## src/rtl/module_nibble_packer.sv

```systemverilog
// module_nibble_packer
// Calculator-style word assembler for the display datapath. Each strobed
// 4-bit digit enters at the least-significant nibble while older digits move
// up. A backspace drops the newest digit, a clear discards the entry, and a
// commit copies the entry to out_data with a one-cycle word_valid pulse.
// Only the highest-priority request in a cycle acts. The order, highest
// first, is clear, commit, backspace, digit_valid.
//
// Ports
//   clk         system clock, rising edge
//   rst         asynchronous active-high reset
//   digit_in    digit value 0x0..0xF, sampled while digit_valid is high
//   digit_valid digit strobe
//   backspace   remove most recent digit
//   clear       discard all entered digits
//   commit      publish the working word
//   acc_data    live working word
//   out_data    last committed word (feeds the nibble mux in_data)
//   count       digits currently held, 0..NIBBLES
//   full        registered, high when count == NIBBLES
//   word_valid  one-cycle pulse when out_data updates
//   overflow    one-cycle pulse when a digit is rejected because full
module module_nibble_packer #(
  parameter int NIBBLES = 4
) (
  input  logic                           clk,
  input  logic                           rst,
  input  logic [3:0]                     digit_in,
  input  logic                           digit_valid,
  input  logic                           backspace,
  input  logic                           clear,
  input  logic                           commit,
  output logic [4*NIBBLES-1:0]           acc_data,
  output logic [4*NIBBLES-1:0]           out_data,
  output logic [$clog2(NIBBLES+1)-1:0]   count,
  output logic                           full,
  output logic                           word_valid,
  output logic                           overflow
);

  localparam int DATA_W = 4 * NIBBLES;
  localparam int CNT_W  = $clog2(NIBBLES + 1);
  localparam logic [CNT_W-1:0] CNT_FULL = CNT_W'(NIBBLES);

  typedef enum logic [1:0] {
    EMPTY,
    FILLING,
    FULL
  } state_t;

  state_t state;

  logic [DATA_W-1:0] acc_p0;
  logic [DATA_W-1:0] out_p0;
  logic [CNT_W-1:0]  cnt_p0;
  logic              full_p0;
  logic              vld_p0;
  logic              ovf_p0;

  logic [DATA_W-1:0] acc_p1;
  logic [DATA_W-1:0] out_p1;
  logic [CNT_W-1:0]  cnt_p1;
  logic              full_p1;
  logic              vld_p1;
  logic              ovf_p1;

  function automatic logic [DATA_W-1:0] shift_in(input logic [DATA_W-1:0] acc,
                                                 input logic [3:0]        d);
    return {acc[DATA_W-5:0], d};
  endfunction

  function automatic logic [DATA_W-1:0] shift_out(input logic [DATA_W-1:0] acc);
    return {4'h0, acc[DATA_W-1:4]};
  endfunction

  // The state is decoded from the registered count, so it never disagrees with count.
  always_comb begin
    if (cnt_p1 == '0)
      state = EMPTY;
    else if (cnt_p1 == CNT_FULL)
      state = FULL;
    else
      state = FILLING;
  end

  // Stage p0: next-state and strobe decode
  always_comb begin
    acc_p0 = acc_p1;
    out_p0 = out_p1;
    cnt_p0 = cnt_p1;
    vld_p0 = 1'b0;
    ovf_p0 = 1'b0;
    if (clear) begin
      acc_p0 = '0;
      cnt_p0 = '0;
    end else if (commit) begin
      if (state != EMPTY) begin
        out_p0 = acc_p1;
        vld_p0 = 1'b1;
        acc_p0 = '0;
        cnt_p0 = '0;
      end
    end else if (backspace) begin
      if (state != EMPTY) begin
        acc_p0 = shift_out(acc_p1);
        cnt_p0 = cnt_p1 - 1'b1;
      end
    end else if (digit_valid) begin
      if (state == FULL) begin
        ovf_p0 = 1'b1;
      end else begin
        acc_p0 = shift_in(acc_p1, digit_in);
        cnt_p0 = cnt_p1 + 1'b1;
      end
    end
    full_p0 = (cnt_p0 == CNT_FULL);
  end

  // Stage p1: registered outputs
  always_ff @(posedge clk or posedge rst) begin
    if (rst) begin
      acc_p1  <= '0;
      out_p1  <= '0;
      cnt_p1  <= '0;
      full_p1 <= 1'b0;
      vld_p1  <= 1'b0;
      ovf_p1  <= 1'b0;
    end else begin
      acc_p1  <= acc_p0;
      out_p1  <= out_p0;
      cnt_p1  <= cnt_p0;
      full_p1 <= full_p0;
      vld_p1  <= vld_p0;
      ovf_p1  <= ovf_p0;
    end
  end

  assign acc_data   = acc_p1;
  assign out_data   = out_p1;
  assign count      = cnt_p1;
  assign full       = full_p1;
  assign word_valid = vld_p1;
  assign overflow   = ovf_p1;

endmodule

```

## config.mk

```make
export PLATFORM = asap7
export DESIGN_NAME = module_nibble_packer
export DESIGN_NICKNAME = d
export VERILOG_FILES = /design/src/rtl/module_nibble_packer.sv
export SDC_FILE = /design/constraint.sdc
export NUM_CORES = 1
export LEC_CHECK = 0
export BUFFER_PORTS_ARGS = -buffer_cell BUFx2_ASAP7_75t_R
export CAP_MARGIN = 20
export CORE_ASPECT_RATIO = 0.6
export CORE_MARGIN = 1.5
export CORE_UTILIZATION = 61
export CORNER = TC
export DETAILED_ROUTE_END_ITERATION = 7
export HOLD_SLACK_MARGIN = 8.0
export PLACE_DENSITY = 0.85
export RECOVER_POWER = 50
export SLEW_MARGIN = 10
export SYNTH_ARGS = -nofsm -noshare
export SYNTH_HDL_FRONTEND = slang
export SYNTH_SLANG_ARGS = --single-unit
```

## constraint.sdc

```tcl
# times in ps, capacitances in fF
create_clock -name clk -period 350 [get_ports clk]
set_input_delay 35 -clock clk [delete_from_list [all_inputs] [get_ports clk]]
set_output_delay 35 -clock clk [all_outputs]
set_load 2 [all_outputs]
```

# [Word-level counts from Yosys, hierarchy flattened]
# Index checks and enable logic that the tools add are counted.
# Widths: inputs -> output; s select.
[word_totals] in_bits=10 output_inout_bits=38 reg_bits=38 elab_cells=44
[op_classes] n_addsub=2 n_bitwise=1 mux=24 eq_ne=6 n_reduce_logical=5
[ops] operator="$mux 16" count=7
[ops] operator="$mux 3" count=7
[ops] operator="$mux 1" count=8
[ops] operator="$eq 3x3->1 const B" count=2
[ops] operator="$mux 2" count=2
[ops] operator="$ne 4x4->1 const B" count=1
[ops] operator="$reduce_and 4->1" count=1
[ops] operator="$reduce_bool 4->1" count=1
[ops] operator="$add 3x1->3 const B" count=1
[ops] operator="$logic_not 3->1" count=1
[ops] operator="$ne 3x1->1 const B" count=1
[ops] operator="$ne 3x2->1 const B" count=1
[ops] operator="$reduce_and 3->1" count=1
[ops] operator="$sub 3x1->3 const B" count=1
[ops] operator="$eq 2x2->1 const B" count=1
[ops] operator="$reduce_bool 2->1" count=1
[ops] operator="$not 1->1" count=1

# [Depth between registers and ports, before layout]
# Gate-level depths: netlist of the first run.
[logic_depth] depth_word=10 depth_mapped=7 depth_no_buf=4

# [Worst setup path after synthesis of the first run]
# No wires, ideal clock.
[synth_path] path_kind="reg-to-reg" startpoint="register cnt_p1[2] (netlist: count[2])" endpoint="register acc_p1[4] (netlist: acc_data[4])" period_less_slack_ps=231.1 t_required_ps=322.7 n_path_buf=2 setup_time_ps=27.3 stages_incl_launch_ff=7 arrival_time_ps=203.8 slack_ps=118.9 cell_sequence="DFFASRHQNx1 -> BUFx12f -> NAND3x2 -> OAI21x1 -> BUFx6f -> OA211x2 -> AOI211x1"
[synth_between] elab_chain_cells=6 word_cells_on_any_way=10 classes_between="eq/ne: 5; mux: 2; reduce/logical: 3"
[synth_lines] item="start: declaration" line_no="62" rtl="logic [CNT_W-1:0] cnt_p1;"
[synth_lines] item="start signal: assignment" line_no="131" rtl="cnt_p1 <= cnt_p0;"
[synth_lines] item="$eq 3x3->1" line_no="80" rtl="else if (cnt_p1 == CNT_FULL)"
[synth_lines] item="$mux 2" line_no="80"
[synth_lines] item="$mux 2 *" line_no="78" rtl="if (cnt_p1 == '0)"
[synth_lines] item="$eq 2x2->1 or $reduce_bool 2->1 (tied branches)" line_no="109, 97, 104"
[synth_lines] item="$ne 4x4->1 (no source line) (tied with other cells)"
[synth_lines] item="$reduce_and 4->1 (no source line) *"
[synth_lines] item="end signal: assignment" line_no="129" rtl="acc_p1 <= acc_p0;"
[synth_lines] item="end: declaration" line_no="60" rtl="logic [DATA_W-1:0] acc_p1;"
# Mark *: on every way between the ends. The rest lies on a longest branch, timed or not.
# A chain may end at the register's enable or synchronous reset.

# [Worst setup path after layout of the first run]
[layout_path] startpoint="register cnt_p1[2] (netlist: count[2])" endpoint="register acc_p1[8] (netlist: acc_data[8])"
# Same word-level chain as after synthesis.

==> results.md, run 1 <==
* WHS at 16.7 ps
* IO Port Bufs at 47
* Total gr overflow at 0
* Nets at 334
* Worst Path Arrival at 337 ps
* Placed Cells at 356
* Simple-gate share of the synthesized area at 21.8%
* Initial Util at 65.6%
* Synth top area share at 42.5%
* Critical path, cell by cell: INVx5, AND3x1, OAI21x1, AOI211x1
* Worst Tran Pin Value at 168 ps
* RSZ-0062 raised after global routing: no
* CP required at 382 ps
* Count of cell types in the netlist at 27
* TritonCTS clock tree: built
* GR Util M2 at 17.0%
* N_diodes at 0
* Most Crowded Layer GR: M2
* Pwr/cell area at 7620 nW/um^2
* DR DRC count at 0
* Maximum VDD drop at 3.35 mV
* Final setup viols at 0
* Hpwl dp at 476 um
* FF-to-FF path depth at 4
* Synth top cells by count: 46 x INVx1, 38 x DFFASRHQNx1, 26 x OA21x2, 20 x NAND2x1, 17 x AND2x2
* Crit Path Class: register to register
* Startpoint types: register
* Setup TNS at 0 ps
* Global-route wire length before repair at 1040 um
* Worst-path clk slew at 35 ps
* M3 Use GR at 12.9%
* Aggregate global-route resource usage at 7.06%
* Max-Cap Viols at 0
* Vias at 2403
* Gpl congestion at 0.560
* Slew margin rel. at 47.6%
* CTS Buf Count at 5
* Period utilization at 86.9%
* Core area at 51.6 sq um
* Compound-gate portion of the synthesized area at 22.2%
* Die Height at 8.77 um
* Clk sinks at 38
* Top Ports at 48
* Critical Path Sink Type: register
* Main combinational cell family by area after synthesis: compound AO/OA/AOI/OAI gates
* Clock latency at the later pin of the worst-skew pair at 54 ps
* Synth Instances at 250
* Share of layout cells above drive strength 1 at 38.5%
* Area Growth Syn to Fin at 14.2%
* Wirelength per Cell at 1.76 um
* WP buf/inv at 1
* Status: finished, final reports clean
* Area leader, netlist: DFFASRHQNx1
* M4 Use GR at 2.90%
* WHS Path Cells at 3
* Asr flop ratio synth at 100%
* Post-DP Area at 37.9 sq um
* Syn. warnings at 1
* Fin area at 38.7 sq um
* Post-Layout Cell Count at 365
* Avg Vias per Cell at 6.58
* Post-synthesis sequential area ratio at 42.5%
* Top delay family on crit path: flip-flops
* Final wirelength at 641 um
* Row Count at 20
* Register bit total from synthesis at 38
* 1st-pass router iterations at 4
* Leakage power at 0.0277 uW
* Max Clk Rate at 3290 MHz
* Final Max Slew Viols at 0
* Initial DRC count at 106
* Adder-cell share of the synthesized area at 0%
* Remaining antenna violation count after routing at 0
* Die area at 111 sq um
* Synth area leaders: DFFASRHQNx1 43%, OA21x2 7.8%, INVx1 5.9%
* Vias in the first global route at 2135
* Area of the mapped netlist at 33.9 sq um
* Final hold viol count at 0
* Most used DFF post-synth: DFFASRHQNx1
* CP Depth at 4
* Die width at 12.6 um
* Clk_skew at 5.30 ps
* Post-Syn Area per Cell at 0.135 sq um
* XOR/XNOR share of the synthesized area at 0%
* Slowest cell on crit path: DFFASRHQNx1
* Hold Crit Class: input pin to register
* Largest net degree at the start of global routing at 39
* Top-count cell post-synth: INVx1
* Max incr delay on CP at 108 ps
* Worst Path Max Fanout at 18
* H-Tree Depth at 2
* Fin crit period at 304 ps
* CTS Buffer Depth at 2
* Root Driver: BUFx2
==> final timing paths <==
| path | start | to | slack (ps) |
|---|---|---|---|
| min reg2reg | out_data[0] | out_data[0] | 69 |
| max in group asynchronous | rst | count[1] | 280 |
| min | digit_valid | overflow | 17 |
| max | count[2] | acc_data[8] | 46 |
| min in group asynchronous | rst | out_data[8] | 29 |
| max reg2reg | count[2] | acc_data[8] | 46 |
==> layer usage <==
metal | routed length (um) | share of wire [%]
M2 | 241 | 38
M3 | 295 | 46
M4 | 78 | 12
M5 | 25 | 3.9
M6 | 0 | 0
M7 | 0 | 0
==> power breakdown <==
| group | total, uW | switching, uW | internal [uW] |
|---|---|---|---|
| sequential | 125 | 8.85 | 116 |
| combinational | 95.2 | 49.4 | 45.8 |
| clock | 74.8 | 43.8 | 31.1 |
| total | 295 | 102 | 193 |
==> per-stage QoR <==
stage          utilization [%]  power [uW]  setup WS [ps]
2_1_floorplan                -         197            119
3_3_place_gp              73.4         223           63.9
3_5_place_dp              73.4         224           58.6
4_1_cts                   74.9         297           50.4
5_1_grt                   74.9         306           39.0
6_report                  74.9         295           45.8
==> flip-flops by register name (all words and copies together), names as in the netlist <==
name	count
word_valid	1
acc_data	16
out_data	16
overflow	1
full	1
count	3
==> logic make-up (layout without fill, tap and decap cells) <==
| logic type | after synthesis | in the layout |
|---|---|---|
| AND/OR/NAND/NOR | 79 | 79 |
| flip-flops | 38 | 38 |
| AO/OA/AOI/OAI | 65 | 65 |
| buffers and inverters | 67 | 105 |
| other | 1 | 38 |
==> area by class of cell <==
class	count	area, sq um
clock buffer	7	0.642
clock inverter	1	0.102
fill	285	12.9
inverter	47	2.11
multi-input combinational	144	14.9
sequential	38	14.4
tap	40	1.17
tie	38	1.66
timing repair buffer	50	3.66
==> timing repair <==
action	4_1_cts	5_1_grt
hold endpoints to repair	1	0
resized for setup	0	0
hold buffers	1	0
setup buffers	0	0
==> layout by cell type, fill, tap and decap left out <==
cell	count
OA21x2	26
INVx5	2
AO221x1	4
OA211x2	8
INVx1	46
TIEHIx1	38
AOI22x1	1
AO21x1	10
OR3x1	3
BUFx2	55
NOR2x1	7
NAND2x1	20
AOI211x1	8
AND2x2	17
AO32x1	1
OR3x2	1
BUFx3	1
OR5x1	8
NAND3x2	1
AND4x1	2
OAI21x1	7
OR2x2	13
BUFx10	1
DFFASRHQNx1	38
AND3x1	7
==> tightest hold or removal path: stages <==
cell and delay, ps:
BUFx2 15, BUFx2 22, AND4x1 18
Note: power is estimated with default switching activity, not from simulation.
==> inputs of run 2 (changes only) <==
Settings changed: CTS_BUF_LIST set to BUFx16f_ASAP7_75t_R.
==> results.md, run 2 (synthesis results as in run 1) <==
* Critical path, cell by cell: INVx5, AND3x1, OAI21x1, AOI211x1
* Clk_skew at 2.45 ps
* Initial Util at 65.6%
* IO Port Bufs at 47
* Placed Cells at 356
* Setup TNS at 0 ps
* Multi-input gate area at 14.9 sq um
* Design internal power at 265 uW
* Nets at 333
* Core area at 51.6 sq um
* Hold Crit Class: input pin to register
* Critical Path Sink Type: register
* Clk sinks at 38
* Most frequent cells in the layout: 48 x BUFx2, 47 x INVx1, 38 x DFFASRHQNx1, 38 x TIEHIx1, 26 x OA21x2
* Clock share of power at 41.3%
* Fin crit period at 299 ps
* Gpl congestion at 0.560
* Period utilization at 85.5%
* DR DRC count at 0
* Max Clk Rate at 3340 MHz
* PostCTS Resize Cnt at 0
* Worst-path clk slew at 11 ps
* Pwr/cell area at 9520 nW/um^2
* Final setup viols at 0
* Maximum VDD drop at 5.16 mV
* Slowest cell on crit path: DFFASRHQNx1
* Status: finished, final reports clean
* CTS Buffer Depth at 2
* Final Max Slew Viols at 0
* H-Tree Depth at 2
* 1st-pass router iterations at 3
* Worst Tran Pin Value at 180 ps
* Initial DRC count at 92
* Worst Path Arrival at 314 ps
* Fillers at 273
* Area Growth Syn to Fin at 17.1%
* Most common cell after layout, fill and taps aside: BUFx2
* Seq pwr share at 33.5%
* Aggregate global-route resource usage at 7.14%
* Max incr delay on CP at 100 ps
* Remaining antenna violation count after routing at 0
* N_diodes at 0
* P_sw at 113 uW
* Die width at 12.6 um
* Slew margin rel. at 43.8%
* Top Ports at 48
* Largest net degree at the start of global routing at 39
* Share of layout cells above drive strength 1 at 38.0%
* Die Height at 8.77 um
* Total gr overflow at 0
* Max-Cap Viols at 0
* Startpoint types: register
* RSZ-0062 raised after global routing: no
* Vias in the first global route at 2165
* Storage cell area at 14.4 sq um
* Leakage power at 0.0295 uW
* WP buf/inv at 1
* Avg Vias per Cell at 6.70
* Crit Path Class: register to register
* Hpwl dp at 476 um
* Comb pwr share at 25.2%
* Wirelength per Cell at 1.78 um
* Clock latency at the later pin of the worst-skew pair at 40 ps
* Final hold viol count at 0
* Worst Path Max Fanout at 18
* Post-Layout Cell Count at 364
* Row Count at 20
* Top delay family on crit path: flip-flops
* TritonCTS clock tree: built
* Global-route wire length before repair at 1050 um
* Post-cts hold buffer count at 0
* Final wirelength at 647 um
* Die area at 111 sq um
* Vias at 2439
* CP required at 365 ps
* Root Driver: BUFx16f
* Switching Fraction at 29.8%
* Post-CTS Setup Inserts at 0
* CTS Buf Count at 5
run 2: final timing paths:
path	depth (start not counted)	slack, ps	start	end
setup / recovery	4	51	count[2]	acc_data[6]
hold / removal	2	22	digit_valid	overflow
setup reg to reg	4	51	count[2]	acc_data[6]
hold reg to reg	2	72	out_data[5]	out_data[5]
max in group asynchronous	3	260	rst	count[1]
min in group asynchronous	3	43	rst	out_data[8]
run 2: final cells by class:
type                       count  area share, %
tie                           38           4.19
tap                           40           2.94
sequential                    38           36.3
timing repair buffer          49           9.04
clock buffer                   5           4.04
multi-input combinational    144           37.6
clock inverter                 3          0.515
inverter                      47           5.33
run 2: power by group through the flow:
stage / clock network (uW) / logic [uW] / registers, uW
after CTS: 156 / 96.3 / 127
after floorplan: 0 / 70.9 / 126
after global routing: 161 / 101 / 127
after global placement: 0 / 94.8 / 128
final: 156 / 95.1 / 127
after detailed placement: 0 / 95.8 / 128
run 2: worst register-to-register path: cells and delay by family, from the launching register on:
family,cells,stage delay [ps]
AO/OA/AOI/OAI,2,79
flip-flops,1,100
AND/OR/NAND/NOR,1,75
buffers and inverters,1,19
run 2: layer usage:
metal  wire length [um]  track usage [%]
M7                    0                0
M3                  298             13.0
M5                   28             2.34
M6                    0                0
M2                  245             16.8
M4                   75             3.00
run 2: metrics by stage:
| step | area [sq um] | utilization (%) | setup WS [ps] | hold WS, ps | total power (uW) |
|---|---|---|---|---|---|
| 2_1_floorplan | 35.5 | - | 119 | 37.5 | 197 |
| 3_3_place_gp | 37.9 | 73.4 | 63.9 | 65.4 | 223 |
| 3_5_place_dp | 37.9 | 73.4 | 58.6 | 64.2 | 224 |
| 4_1_cts | 39.7 | 76.9 | 53.7 | 21.1 | 379 |
| 5_1_grt | 39.7 | 76.8 | 40.9 | 21.6 | 389 |
| 6_report | 39.7 | 76.8 | 50.9 | 21.7 | 377 |
